### src/rtl/spi_cmd_ctrl_if.sv
// spi_cmd_ctrl_if
// Bundles every signal between the command sequencer and its neighbours:
// the SPI slave front end, the user register bank and the data FIFO.
//
// Handshake semantics: cmd_valid, wr_valid, rd_start and rd_done are
// single-cycle pulses with no backpressure. The qualified payload (cmd,
// wr_data) is valid only in the pulse cycle. Strobes going out (reg_we,
// reg_re, fifo_wr, fifo_rd) are also single-cycle. Read data (reg_rdata,
// fifo_rdata) is valid the cycle after its strobe.
//
// Modports:
//   master : the sequencer itself (drives strobes, tx word, flags)
//   slave  : front end / register bank / FIFO side (drives pulses, data)
// dbg_state exposes the sequencer state encoding for checkers.
interface spi_cmd_ctrl_if;
  logic        cmd_valid;
  logic [7:0]  cmd;
  logic        wr_valid;
  logic [15:0] wr_data;
  logic        rd_start;
  logic        rd_done;
  logic        reg_we;
  logic        reg_re;
  logic [6:0]  reg_addr;
  logic [15:0] reg_wdata;
  logic [15:0] reg_rdata;
  logic        fifo_wr;
  logic        fifo_rd;
  logic [15:0] fifo_wdata;
  logic [15:0] fifo_rdata;
  logic        fifo_full;
  logic        fifo_empty;
  logic [15:0] tx_data;
  logic        tx_valid;
  logic        err_ovf;
  logic        err_udf;
  logic        err_proto;
  logic        busy;
  logic [2:0]  dbg_state;

  modport master (
    input  cmd_valid, cmd, wr_valid, wr_data, rd_start, rd_done,
    input  reg_rdata, fifo_rdata, fifo_full, fifo_empty,
    output reg_we, reg_re, reg_addr, reg_wdata,
    output fifo_wr, fifo_rd, fifo_wdata,
    output tx_data, tx_valid, err_ovf, err_udf, err_proto, busy, dbg_state
  );

  modport slave (
    output cmd_valid, cmd, wr_valid, wr_data, rd_start, rd_done,
    output reg_rdata, fifo_rdata, fifo_full, fifo_empty,
    input  reg_we, reg_re, reg_addr, reg_wdata,
    input  fifo_wr, fifo_rd, fifo_wdata,
    input  tx_data, tx_valid, err_ovf, err_udf, err_proto, busy, dbg_state
  );
endinterface

### src/rtl/spi_cmd_ctrl.sv
// spi_cmd_ctrl
// Command sequencer between the SPI slave front end and the register bank /
// data FIFO. Decodes the command byte into direction + address, turns each
// received data word into a register write or FIFO push, fetches one
// transmit word per read transfer, and keeps sticky error flags.
//
// Ports:
//   clk  - system clock, rising edge
//   rst  - synchronous active-high reset
//   bus  - spi_cmd_ctrl_if.master (all handshake, bus and status signals)
// Parameter:
//   FIFO_ADDR - command address that targets the FIFO instead of registers
//
// State encoding (visible on bus.dbg_state):
//   IDLE=0, WR=1, RD=2, FETCH=3, CAPT=4
module spi_cmd_ctrl #(
  parameter logic [6:0] FIFO_ADDR = 7'd4
) (
  input  logic           clk,
  input  logic           rst,
  spi_cmd_ctrl_if.master bus
);

  typedef enum logic [2:0] {
    IDLE  = 3'd0,
    WR    = 3'd1,
    RD    = 3'd2,
    FETCH = 3'd3,
    CAPT  = 3'd4
  } state_t;

  // Where CAPT takes the transmit word from; decided in FETCH.
  typedef enum logic [1:0] {
    SRC_REG  = 2'd0,
    SRC_FIFO = 2'd1,
    SRC_ZERO = 2'd2
  } src_t;

  state_t      state_q, state_n;
  src_t        src_q, src_n;
  logic [6:0]  addr_q, addr_n;
  logic [15:0] wdata_q, wdata_n;
  logic [15:0] tx_data_q, tx_data_n;
  logic        tx_valid_q, tx_valid_n;
  logic        ovf_q, ovf_n;
  logic        udf_q, udf_n;
  logic        proto_q, proto_n;
  logic        reg_we_q, reg_we_n;
  logic        fifo_wr_q, fifo_wr_n;
  logic        is_fifo;

  assign is_fifo = (addr_q == FIFO_ADDR);

  always_ff @(posedge clk) begin
    if (rst) begin
      state_q    <= IDLE;
      src_q      <= SRC_REG;
      addr_q     <= 7'd0;
      wdata_q    <= 16'h0000;
      tx_data_q  <= 16'h0000;
      tx_valid_q <= 1'b0;
      ovf_q      <= 1'b0;
      udf_q      <= 1'b0;
      proto_q    <= 1'b0;
      reg_we_q   <= 1'b0;
      fifo_wr_q  <= 1'b0;
    end else begin
      state_q    <= state_n;
      src_q      <= src_n;
      addr_q     <= addr_n;
      wdata_q    <= wdata_n;
      tx_data_q  <= tx_data_n;
      tx_valid_q <= tx_valid_n;
      ovf_q      <= ovf_n;
      udf_q      <= udf_n;
      proto_q    <= proto_n;
      reg_we_q   <= reg_we_n;
      fifo_wr_q  <= fifo_wr_n;
    end
  end

  always_comb begin
    state_n    = state_q;
    src_n      = src_q;
    addr_n     = addr_q;
    wdata_n    = wdata_q;
    tx_data_n  = tx_data_q;
    tx_valid_n = tx_valid_q;
    ovf_n      = ovf_q;
    udf_n      = udf_q;
    proto_n    = proto_q;
    reg_we_n   = 1'b0;
    fifo_wr_n  = 1'b0;

    if (bus.cmd_valid) begin
      // A new command wins over every other event this cycle and discards
      // any transmit word the master never clocked out.
      addr_n     = bus.cmd[6:0];
      tx_valid_n = 1'b0;
      if (bus.cmd == 8'h00) begin
        ovf_n   = 1'b0;
        udf_n   = 1'b0;
        proto_n = 1'b0;
        state_n = IDLE;
      end else if (!bus.cmd[7]) begin
        state_n = WR;
      end else begin
        state_n = RD;
      end
    end else begin
      case (state_q)
        IDLE: ;
        WR: begin
          if (bus.wr_valid) begin
            wdata_n = bus.wr_data;
            if (!is_fifo)            reg_we_n  = 1'b1;
            else if (!bus.fifo_full) fifo_wr_n = 1'b1;
            else                     ovf_n     = 1'b1;
          end
        end
        RD: begin
          if (bus.rd_start) state_n = FETCH;
        end
        FETCH: begin
          // The pop/read strobe is driven combinationally in this state;
          // remember which source CAPT has to sample.
          if (!is_fifo)             src_n = SRC_REG;
          else if (!bus.fifo_empty) src_n = SRC_FIFO;
          else begin
            src_n = SRC_ZERO;
            udf_n = 1'b1;
          end
          state_n = CAPT;
        end
        CAPT: begin
          case (src_q)
            SRC_REG:  tx_data_n = bus.reg_rdata;
            SRC_FIFO: tx_data_n = bus.fifo_rdata;
            default:  tx_data_n = 16'h0000;
          endcase
          tx_valid_n = 1'b1;
          state_n    = RD;
        end
        default: state_n = IDLE;
      endcase

      if (bus.wr_valid && (state_q != WR)) proto_n = 1'b1;
      if (bus.rd_start && (state_q != RD)) proto_n = 1'b1;
      if (bus.rd_done) begin
        if (!tx_valid_q)         proto_n    = 1'b1;
        else if (state_q == RD)  tx_valid_n = 1'b0;
      end
    end
  end

  assign bus.reg_we     = reg_we_q;
  assign bus.reg_re     = (state_q == FETCH) && !is_fifo;
  assign bus.reg_addr   = addr_q;
  assign bus.reg_wdata  = wdata_q;
  assign bus.fifo_wr    = fifo_wr_q;
  assign bus.fifo_rd    = (state_q == FETCH) && is_fifo && !bus.fifo_empty;
  assign bus.fifo_wdata = wdata_q;
  assign bus.tx_data    = tx_data_q;
  assign bus.tx_valid   = tx_valid_q;
  assign bus.err_ovf    = ovf_q;
  assign bus.err_udf    = udf_q;
  assign bus.err_proto  = proto_q;
  assign bus.busy       = (state_q == FETCH) || (state_q == CAPT);
  assign bus.dbg_state  = state_q;

endmodule

### src/flat_wrapper.sv
// flat-port wrapper written by rule: the top's interface ports become plain ports
module spi_cmd_ctrl_flat 
#(
  parameter logic [6:0] FIFO_ADDR = 7'd4
)
  (clk, rst, bus_cmd_valid, bus_cmd, bus_wr_valid, bus_wr_data, bus_rd_start, bus_rd_done, bus_reg_rdata, bus_fifo_rdata, bus_fifo_full, bus_fifo_empty, bus_reg_we, bus_reg_re, bus_reg_addr, bus_reg_wdata, bus_fifo_wr, bus_fifo_rd, bus_fifo_wdata, bus_tx_data, bus_tx_valid, bus_err_ovf, bus_err_udf, bus_err_proto, bus_busy, bus_dbg_state);
  spi_cmd_ctrl_if bus_i ();
  input  logic clk;
  input  logic rst;
  input wire logic [$bits(bus_i.cmd_valid)-1:0] bus_cmd_valid;
  input wire logic [$bits(bus_i.cmd)-1:0] bus_cmd;
  input wire logic [$bits(bus_i.wr_valid)-1:0] bus_wr_valid;
  input wire logic [$bits(bus_i.wr_data)-1:0] bus_wr_data;
  input wire logic [$bits(bus_i.rd_start)-1:0] bus_rd_start;
  input wire logic [$bits(bus_i.rd_done)-1:0] bus_rd_done;
  input wire logic [$bits(bus_i.reg_rdata)-1:0] bus_reg_rdata;
  input wire logic [$bits(bus_i.fifo_rdata)-1:0] bus_fifo_rdata;
  input wire logic [$bits(bus_i.fifo_full)-1:0] bus_fifo_full;
  input wire logic [$bits(bus_i.fifo_empty)-1:0] bus_fifo_empty;
  output wire logic [$bits(bus_i.reg_we)-1:0] bus_reg_we;
  output wire logic [$bits(bus_i.reg_re)-1:0] bus_reg_re;
  output wire logic [$bits(bus_i.reg_addr)-1:0] bus_reg_addr;
  output wire logic [$bits(bus_i.reg_wdata)-1:0] bus_reg_wdata;
  output wire logic [$bits(bus_i.fifo_wr)-1:0] bus_fifo_wr;
  output wire logic [$bits(bus_i.fifo_rd)-1:0] bus_fifo_rd;
  output wire logic [$bits(bus_i.fifo_wdata)-1:0] bus_fifo_wdata;
  output wire logic [$bits(bus_i.tx_data)-1:0] bus_tx_data;
  output wire logic [$bits(bus_i.tx_valid)-1:0] bus_tx_valid;
  output wire logic [$bits(bus_i.err_ovf)-1:0] bus_err_ovf;
  output wire logic [$bits(bus_i.err_udf)-1:0] bus_err_udf;
  output wire logic [$bits(bus_i.err_proto)-1:0] bus_err_proto;
  output wire logic [$bits(bus_i.busy)-1:0] bus_busy;
  output wire logic [$bits(bus_i.dbg_state)-1:0] bus_dbg_state;
  assign bus_i.cmd_valid = bus_cmd_valid;
  assign bus_i.cmd = bus_cmd;
  assign bus_i.wr_valid = bus_wr_valid;
  assign bus_i.wr_data = bus_wr_data;
  assign bus_i.rd_start = bus_rd_start;
  assign bus_i.rd_done = bus_rd_done;
  assign bus_i.reg_rdata = bus_reg_rdata;
  assign bus_i.fifo_rdata = bus_fifo_rdata;
  assign bus_i.fifo_full = bus_fifo_full;
  assign bus_i.fifo_empty = bus_fifo_empty;
  assign bus_reg_we = bus_i.reg_we;
  assign bus_reg_re = bus_i.reg_re;
  assign bus_reg_addr = bus_i.reg_addr;
  assign bus_reg_wdata = bus_i.reg_wdata;
  assign bus_fifo_wr = bus_i.fifo_wr;
  assign bus_fifo_rd = bus_i.fifo_rd;
  assign bus_fifo_wdata = bus_i.fifo_wdata;
  assign bus_tx_data = bus_i.tx_data;
  assign bus_tx_valid = bus_i.tx_valid;
  assign bus_err_ovf = bus_i.err_ovf;
  assign bus_err_udf = bus_i.err_udf;
  assign bus_err_proto = bus_i.err_proto;
  assign bus_busy = bus_i.busy;
  assign bus_dbg_state = bus_i.dbg_state;
  spi_cmd_ctrl #(.FIFO_ADDR(FIFO_ADDR)) u_core (.clk(clk), .rst(rst), .bus(bus_i));
endmodule
### config.mk
export PLATFORM = ihp-sg13g2
export DESIGN_NAME = spi_cmd_ctrl_flat
export DESIGN_NICKNAME = d
export VERILOG_FILES = /design/src/rtl/spi_cmd_ctrl_if.sv /design/src/rtl/spi_cmd_ctrl.sv /design/src/flat_wrapper.sv
export SDC_FILE = /design/constraint.sdc
export NUM_CORES = 1
export LEC_CHECK = 0
export ABC_AREA = 0
export BUFFER_PORTS_ARGS = -buffer_cell sg13g2_buf_4
export CAP_MARGIN = 20
export CELL_PAD_IN_SITES_DETAIL_PLACEMENT = 2
export CELL_PAD_IN_SITES_GLOBAL_PLACEMENT = 2
export CORE_MARGIN = 18
export CORE_UTILIZATION = 29
export DETAILED_ROUTE_END_ITERATION = 7
export GPL_TIMING_DRIVEN = 1
export PLACE_DENSITY = 0.87
export SLEW_MARGIN = 20
export SYNTH_ARGS = -nofsm -noshare
export SYNTH_HDL_FRONTEND = slang
export SYNTH_SLANG_ARGS = --single-unit
### constraint.sdc
create_clock -name clk -period 1.3 [get_ports clk]
set_clock_uncertainty 0.2 [all_clocks]
set_input_delay 0 -clock clk [delete_from_list [all_inputs] [get_ports clk]]
set_output_delay 0 -clock clk [all_outputs]
set_load 0.05 [all_outputs]
==> results.tsv, run 1 <==
stage	metric	value	unit
sta	Setup Total Neg Slack	-0.0127	ns
global_routing	initial antenna violation count	0	
sta	Hold Vio Cnt, Final	0	
run_status	run status	finished with violations	
cts	Num Clock Sinks	50	
global_routing	global route overflow	0	
layout	Layout area overhead	75.1	%
route	Routed WL per cell	29.0	um
placed_design	buffers added on ports	130	
setup_path	CP endpoint kind	primary output	
pwr	peak supply drop	8050	uV
synth	Syn Area/Cell	15.8	sq um
layout	commonest non-fill, non-tap cells in the layout	137 x buf_4, 65 x dlygate4sd3_1, 63 x a21oi_1	
sta	# setup viols final	1	
route	WL final	16.5	mm
cts	Bufs on Longest Clock Path	2	
route	initial drt markers	151	
sta	Max-slew headroom	90.0	%
route	DR DRC count	0	
layout	# diodes	0	
route	detail-routed via count per cell	5.11	
floorplan	tap cells	0	
setup_path	nature of the critical path startpoint	flop	
synth	synth unique cells	28	
floorplan	Die Area	0.0268	sq mm
placed_design	HPWL after detailed placement	11.3	mm
setup_path	Worst EP required	1.10	ns
layout	share of cells above drive strength 1	29.6	%
global_routing	vias in the first global route	3221	
sta	RSZ-0062 raised after global routing	yes	
cts	htree depth	3	
run_status	failing checks	negative setup slack	
floorplan	Starting Density	29.8	%
hold_path	Worst Hold Class	in2reg	
synth	register area share after synthesis	51.8	%
layout	fin nets	627	
cts	Clock Latency Late Sink	0.24	ns
synth	YS warnings	1	
setup_path	Critical Path AT	1.11	ns
synth	Mapped Area	0.00473	sq mm
floorplan	Rows	33	
global_routing	first-pass GRT wire length	24.7	mm
sta	FMAX	762	MHz
route	antenna-violating nets left	0	
run	max cap viols	0	
global_routing	largest net degree at the start of global routing	9	
floorplan	core area	0.0159	sq mm
cts	CTS tree	done	
setup_path	crit path max fanout	3	
global_routing	Total Routing Usage GR	8.49	%
sta	pins over their fanout limit	0	
floorplan	die width	164	um
route	drt pass-1 iters	6	
route	DR vias	2899	
synth	Synth Instances	300	
setup_path	Worst Setup Path Type	reg2out	
cts	CTS buffer count	9	
pwr	Leakage Power	536	nW
floorplan	io pins	131	
sta	Tcrit/Tclk final	101	%
sta	Slew @ Worst Pin	0.250	ns
synth	Yosys reg bits	50	
cts	CTS clk-pin slew, worst paths	0.06	ns
floorplan	die height	164	um
sta	minimum clock period	1.31	ns
pwr	PwrDens	394	mW/mm^2
sta	Slew Limit Fails	0	
cts	root buffer cell	buf_4	
placed_design	GP Congestion	0.513	
sta	Final WS setup	-0.0127	ns
layout	commonest non-fill, non-tap cell in the layout	buf_4	
pwr	Power, Total	3.26	mW
## synth_stat cells
library cell	instances	area share, %
a21o_1	2	0.54
a21oi_1	63	12
a22oi_1	2	0.46
and2_1	1	0.19
and3_1	1	0.27
buf_1	29	4.5
buf_2	3	0.58
buf_4	4	1.2
buf_8	3	1.5
dfrbpq_1	50	52
inv_1	5	0.58
nand2_1	58	8.9
nand2_2	1	0.23
nand2b_1	13	2.5
nand3_1	3	0.58
nand3b_1	3	0.81
nand4_1	2	0.46
nor2_1	7	1.1
nor2_2	1	0.23
nor2b_1	17	3.3
nor2b_2	2	0.54
nor3_1	2	0.38
nor4_1	2	0.46
nor4_2	2	0.92
o21ai_1	5	0.96
or3_1	17	4.6
tiehi	1	0.15
xor2_1	1	0.31
## worst max-delay path: stages (launching register included)
cell and delay, ns:
dfrbpq_2 0.20, nand2b_1 0.11, nor4_2 0.18, buf_2 0.13
inv_2 0.03, nor3_2 0.09, buf_8 0.12
## routing by layer
metal   up-vias  wire length [um]  share of wire, %  global-route usage, %
Metal5        -                 0                 0                      0
Metal4        0               306               1.9                  0.172
Metal3       36              6200                38                   11.0
Metal2     1352              9940                60                   24.5
Metal1     1511                 -                 -                      -
## flip-flops by register name (all words and copies together), names as in the netlist, 2 cells and up
register,cells
u_core.bus.tx_data,16
u_core.bus.dbg_state,3
u_core.bus.fifo_wdata,16
u_core.src_q,2
u_core.bus.reg_addr,7
## repair_timing
action | 4_1_cts | 5_1_grt
setup buffers | 8 | 5
resized for setup | 14 | 10
pin swaps | 7 | 4
hold endpoints to repair | 50 | 0
hold buffers | 65 | 0
endpoints found under the setup margin | 4 | 20
## layout make-up
type                    instances  area [sq um]
repair buffers                242          3370
multi-input cells             205          1890
fillers                       988          7590
tie cells                      50           363
clock buffers                   9           131
clock inverters                 6          32.7
inverters                       5          29.0
flip-flops and latches         50          2460
## power breakdown
| part | internal, mW | switching [mW] | total, mW |
|---|---|---|---|
| Clock | 0.270 | 0.382 | 0.653 |
| Combinational | 0.281 | 0.208 | 0.490 |
| Sequential | 2.10 | 0.0147 | 2.12 |
## kinds of logic (layout without fill, tap and decap cells)
family          count (synthesis)  count (layout)  share of synthesized area [%]
compound gates                 72              72                           14.0
xor+xnor                        1               1                          0.307
buf+inv                        44             262                           8.33
flops                          50              50                           51.8
other cells                     1              50                          0.153
simple gates                  132             132                           25.4
## final timing paths
kind | from | cells after the start | end | slack, ns
hold reg to reg | u_core.bus.tx_data[2] | 2 | u_core.bus.tx_data[2] | 0.11
setup reg to reg | u_core.bus.reg_addr[3] | 6 | u_core.src_q[1] | 0.02
hold / removal | bus_fifo_full | 3 | u_core.bus.fifo_wr | 0.09
setup / recovery | u_core.bus.reg_addr[3] | 6 | bus_fifo_rd | -0.01
## metrics by stage
| stage | hold slack (ns) | cell area, sq um | util, % | cells | worst slack, ns |
|---|---|---|---|---|---|
| 2_1_floorplan | -0.141 | 5090 | - | 349 | 0.00991 |
| 3_3_place_gp | -0.0515 | 6880 | 43.4 | 475 | 0.0801 |
| 3_5_place_dp | -0.0509 | 6880 | 43.4 | 475 | 0.00330 |
| 4_1_cts | 0.0810 | 8210 | 51.8 | 562 | -0.0202 |
| 5_1_grt | 0.0759 | 8280 | 52.2 | 567 | -0.112 |
| 6_report | 0.0898 | 8280 | 52.2 | 567 | -0.0127 |
Note: power is estimated with default switching activity, not from simulation.
==> run 2, diff against run 1 <==
Settings changed: ABC_AREA 0 to 1, CORE_UTILIZATION 29 to 28, PLACE_DENSITY 0.87 to 0.86.
==> results.tsv, run 2 <==
stage	metric	value	unit
cts	CTS buffer count	9	
synth	cell taking the most area after synthesis	dfrbpq_1	
sta	Slew Limit Fails	0	
route	WL final	16.6	mm
sta	RSZ-0062 raised after global routing	yes	
route	Routed WL per cell	31.3	um
pwr	Clk network pwr share	18.8	%
synth	YS warnings	1	
floorplan	tap cells	0	
synth	count leader, synth	dfrbpq_1	
global_routing	vias in the first global route	3119	
setup_path	CP Buf/Inv Count	2	
pwr	peak supply drop	6070	uV
setup_path	crit path max fanout	2	
pwr	combinational power share	16.2	%
setup_path	reg2reg setup slack	0.07	ns
hold_path	HP Start	bus_fifo_full	
setup_path	Critical Path, Cell by Cell	inv_2, nand4_1, nor2_2, nand2b_1, nor2_2, buf_8	
pwr	Switching Share	18.8	%
placed_design	HPWL after detailed placement	10.9	mm
route	wire length on Metal3	6.11	mm
cts	CTS clk-pin slew, worst paths	0.05	ns
setup_path	R2R Path End	u_core.bus.tx_valid	
hold_path	Worst Hold Class	in2reg	
setup_path	Worst path max stage delay	0.19	ns
setup_path	FF-to-FF path depth	4	
sta	pins over their fanout limit	0	
cts	Num Clock Sinks	50	
cts	htree depth	3	
route	initial drt markers	143	
sta	FMAX	811	MHz
global_routing	first-pass GRT wire length	24.9	mm
sta	Slew @ Worst Pin	0.187	ns
route	WL Metal4	296	um
global_routing	Total Routing Usage GR	8.70	%
sta	Max-slew headroom	92.5	%
setup_path	nature of the critical path startpoint	flop	
pwr	NetSw	0.618	mW
cts	Bufs on Longest Clock Path	2	
floorplan	Starting Density	29.1	%
synth	Mapped Area	0.00440	sq mm
run_status	run status	finished clean	
layout	Layout area overhead	79.9	%
global_routing	initial antenna violation count	0	
setup_path	delay-heaviest family, CP	simple AND/OR/NAND/NOR gates	
synth	top cells by area, synth	dfrbpq_1 56%, a21oi_1 9.1%, o21ai_1 8.9%	
layout	fin nets	591	
synth	register area share after synthesis	55.7	%
pwr	Leakage Power	517	nW
setup_path	CP endpoint kind	primary output	
route	DR DRC count	0	
global_routing	largest net degree at the start of global routing	9	
setup_path	Worst Setup Path Type	reg2out	
cts	Clock Latency Late Sink	0.23	ns
placed_design	placed insts	445	
synth	synth unique cells	25	
setup_path	Critical Path AT	1.03	ns
placed_design	GP Congestion	0.586	
cts	CTS tree	done	
synth	post-synth top area share	55.7	%
synth	most used flip-flop cell after synthesis	dfrbpq_1	
layout	commonest non-fill, non-tap cells in the layout	141 x buf_4, 64 x dlygate4sd3_1, 50 x tiehi	
synth	Synth Instances	271	
route	DR vias	2739	
sta	minimum clock period	1.23	ns
sta	Hold Slack	0.0945	ns
placed_design	buffers added on ports	130	
setup_path	reg2reg start	u_core.bus.dbg_state[1]	
floorplan	Die Area	0.0260	sq mm
synth	Yosys reg bits	50	
setup_path	Worst path most repeated cell	nor2_2	
hold_path	Min-Delay Path Depth	3	
pwr	PwrDens	416	mW/mm^2
sta	Setup Total Neg Slack	0	ns
pwr	Pint	2.67	mW
floorplan	die width	161	um
cts	root buffer cell	buf_4	
route	drt pass-1 iters	4	
pwr	Power, Total	3.29	mW
floorplan	core area	0.0151	sq mm
sta	Hold Vio Cnt, Final	0	
pwr	power share of the sequential group	65.0	%
layout	share of cells above drive strength 1	33.9	%
layout	commonest non-fill, non-tap cell in the layout	buf_4	
floorplan	Rows	32	
layout	# diodes	0	
sta	# setup viols final	0	
setup_path	Worst EP required	1.10	ns
layout	non-filler cells, final	531	
hold_path	WHS Endpoint	u_core.bus.fifo_wr	
global_routing	global route overflow	0	
route	DRT Metal2 WL	10.2	mm
synth	Syn Area/Cell	16.2	sq um
route	antenna-violating nets left	0	
route	detail-routed via count per cell	5.16	
setup_path	slowest CP cell	dfrbpq_2	
floorplan	die height	161	um
sta	Tcrit/Tclk final	94.8	%
synth	top post-synthesis cells by count	50 x dfrbpq_1, 44 x a21oi_1, 43 x o21ai_1	
run	max cap viols	0	
floorplan	io pins	131	
[run 2: kinds of logic after synthesis]
kind of cell	count (synthesis)	share of synthesized area, %
flops	50	55.7
other cells	1	0.165
compound gates	104	22.2
simple gates	48	9.91
buf+inv	68	12.0
[run 2: worst max path at each step]
stage / end / startpoint / slack, ns / depth (start not counted)
6_report: bus_fifo_rd / u_core.bus.reg_addr[0] / 0.07 / 6
5_1_grt: bus_fifo_rd / u_core.bus.reg_addr[3] / -0.07 / 6
4_1_cts: bus_reg_re / u_core.bus.reg_addr[2] / 0.006 / 5
3_3_place_gp: u_core.bus.fifo_wdata[12] / u_core.bus.dbg_state[2] / 0.1 / 6
3_5_place_dp: u_core.bus.tx_data[2] / u_core.bus.dbg_state[2] / 0.04 / 7
2_1_floorplan: u_core.bus.fifo_wdata[10] / u_core.bus.dbg_state[0] / 0.08 / 7
[run 2: per-stage QoR]
| step | setup slack [ns] | util [%] | cell area, sq um |
|---|---|---|---|
| after global placement | 0.0994 | 43.3 | 6540 |
| after CTS | 0.00594 | 51.4 | 7760 |
| final | 0.0676 | 52.4 | 7910 |
| after detailed placement | 0.0382 | 43.3 | 6540 |
| after global routing | -0.0723 | 52.4 | 7910 |
| after floorplan | 0.0824 | - | 4750 |
[run 2: layer usage]
layer	vias up	share of wire [%]	global-route usage (%)
Metal5	-	0	0
Metal4	0	1.8	0.368
Metal3	34	37	11.6
Metal2	1298	61	24.5
Metal1	1407	-	-
[run 2: area by class of cell]
class | instances | area [sq um]
Sequential cell | 50 | 2460
Fill cell | 922 | 7190
Inverter | 36 | 220
Timing Repair Buffer | 228 | 3280
Tie cell | 50 | 363
Clock buffer | 9 | 131
Clock inverter | 6 | 32.7
Multi-Input combinational cell | 152 | 1420
[run 2: repair_timing]
item	4_1_cts	5_1_grt
hold buffers	64	0
pin swaps	1	10
setup buffers	2	5
gates resized for setup	0	30
endpoints found under the setup margin	1	34
endpoints found under the hold margin	50	0
[run 2: worst reg2reg max path: stages, from the launching register on]
cell           delay [ns]
dfrbpq_2             0.23
inv_1                0.08
nor3_2               0.14
a21oi_1              0.09
dlygate4sd3_1        0.38
[run 2: power by group through the flow]
stage	Sequential (mW)	Combinational, mW	Clock [mW]
global placement	2.16	0.374	0
global route	2.14	0.571	0.703
finish	2.14	0.534	0.618
detailed placement	2.16	0.381	0
floorplan	2.22	0.129	0
CTS	2.13	0.503	0.647
==> run 3, diff against run 2 <==
Settings changed: REMOVE_ABC_BUFFERS set to 1.
==> results.tsv, run 3 (synthesis results as in run 2) <==
stage	metric	value	unit
run_status	run status	finished clean	
placed_design	GP Congestion	0.541	
pwr	PwrDens	416	mW/mm^2
placed_design	buffers added on ports	130	
route	top sig layer	Metal4	
sta	# setup viols final	0	
global_routing	Total Routing Usage GR	8.26	%
floorplan	core area	0.0151	sq mm
global_routing	vias in the first global route	2954	
sta	Final WS setup	0.00466	ns
cts	Clock Latency Late Sink	0.24	ns
floorplan	Starting Density	29.1	%
setup_path	crit path max fanout	7	
setup_path	FF-to-FF path depth	8	
layout	commonest non-fill, non-tap cell in the layout	buf_4	
sta	Hold Vio Cnt, Final	0	
layout	share of cells above drive strength 1	33.3	%
sta	minimum clock period	1.30	ns
pwr	peak supply drop	8810	uV
cts	CTS buffer count	9	
layout	area of the multi-input gates	0.00143	sq mm
cts	CTS clk-pin slew, worst paths	0.05	ns
route	wire length on Metal3	6.12	mm
sta	Slew Limit Fails	0	
hold_path	Worst Hold Class	in2reg	
global_routing	largest net degree at the start of global routing	9	
cts	CTS tree	done	
layout	commonest non-fill, non-tap cells in the layout	139 x buf_4, 63 x dlygate4sd3_1, 50 x tiehi	
layout	fillcell total	921	
route	DR DRC count	0	
route	DR vias	2771	
cts	htree depth	3	
sta	FMAX	772	MHz
sta	Slew @ Worst Pin	0.187	ns
floorplan	die width	161	um
sta	pins over their fanout limit	0	
setup_path	Critical Path AT	1.21	ns
floorplan	die height	161	um
setup_path	nature of the critical path startpoint	flop	
route	WL Metal4	102	um
global_routing	initial antenna violation count	0	
floorplan	io pins	131	
route	Routed WL per cell	30.8	um
global_routing	first-pass GRT wire length	23.6	mm
route	WL final	16.5	mm
global_routing	global route overflow	0	
floorplan	Rows	32	
run	max cap viols	0	
route	DRT Metal2 WL	10.3	mm
layout	# diodes	0	
cts	Bufs on Longest Clock Path	2	
sta	Tcrit/Tclk final	99.6	%
cts	Num Clock Sinks	50	
route	antenna-violating nets left	0	
cts	root buffer cell	buf_4	
sta	Setup Total Neg Slack	0	ns
placed_design	Post-Place Setup Slack	0.0196	ns
hold_path	Min-Delay Path Depth	3	
route	detail-routed via count per cell	5.16	
placed_design	Placed Area	0.00655	sq mm
route	drt pass-1 iters	4	
pwr	Leakage Power	511	nW
layout	Final Instance Area	0.00798	sq mm
setup_path	Worst Setup Path Type	reg2reg	
sta	Max-slew headroom	92.5	%
placed_design	HPWL after detailed placement	10.9	mm
layout	flip-flop and latch area	0.00246	sq mm
floorplan	tap cells	0	
sta	RSZ-0062 raised after global routing	yes	
floorplan	Die Area	0.0260	sq mm
setup_path	Worst EP required	1.21	ns
setup_path	CP endpoint kind	flop	
layout	fin nets	597	
layout	Layout area overhead	81.6	%
route	initial drt markers	120	
==> run 3: changes by cell type in the layout (fill, tap and decap cells not counted), sizes merged <==
cell         change
dlygate4sd3      -1
buf              +7
==> run 3: timing repair <==
item / CTS / global route
hold buffers: 63 / 0
setup buffers: 2 / 12
hold endpoints to repair: 50 / 0
resized for setup: 3 / 27
setup endpoints to repair: 1 / 33
pin swaps: 2 / 10
==> run 3: area by class of cell <==
class / instances / share of cell area [%]
Clock buffer: 9 / 1.64
Sequential cell: 50 / 30.9
Tie cell: 50 / 4.55
Inverter: 36 / 2.80
Timing Repair Buffer: 234 / 41.9
Multi-Input combinational cell: 152 / 17.9
Clock inverter: 6 / 0.409
==> run 3: per-layer routing <==
layer / global-route usage, % / up-vias
Metal1: - / 1425
Metal2: 23.9 / 1325
Metal3: 10.7 / 21
Metal4: 0 / 0
Metal5: 0 / -
==> run 3: final timing paths <==
| path | start | end | slack (ns) |
|---|---|---|---|
| max | u_core.bus.dbg_state[0] | u_core.bus.fifo_wdata[0] | 0.005 |
| min | bus_fifo_full | u_core.bus.fifo_wr | 0.08 |
| max reg2reg | u_core.bus.dbg_state[0] | u_core.bus.fifo_wdata[0] | 0.005 |
| min reg2reg | u_core.bus.err_ovf | u_core.bus.err_ovf | 0.11 |
==> run 3: worst max-delay path, cell delays in order, from the launching register on <==
cell and delay [ns]:
dfrbpq_2 0.22, inv_2 0.04, nor3_2 0.11, nand3_1 0.11, buf_2 0.13, buf_8 0.10, buf_16 0.07, o21ai_1 0.12
a21oi_1 0.07
==> run 3: report_power, final <==
group	total [mW]	switching [mW]	internal [mW]
logic	0.540	0.252	0.288
clock network	0.643	0.373	0.270
registers	2.14	0.0194	2.12
==> run 3: per-stage QoR <==
| stage | hold WS [ns] | util (%) | instances | power (mW) |
|---|---|---|---|---|
| 3_3_place_gp | -0.0632 | 43.4 | 445 | 2.53 |
| 4_1_cts | 0.0737 | 51.5 | 525 | 3.30 |
| 2_1_floorplan | -0.147 | - | 288 | 2.33 |
| 5_1_grt | 0.0722 | 52.9 | 537 | 3.44 |
| 6_report | 0.0807 | 52.9 | 537 | 3.32 |
| 3_5_place_dp | -0.0553 | 43.4 | 445 | 2.54 |
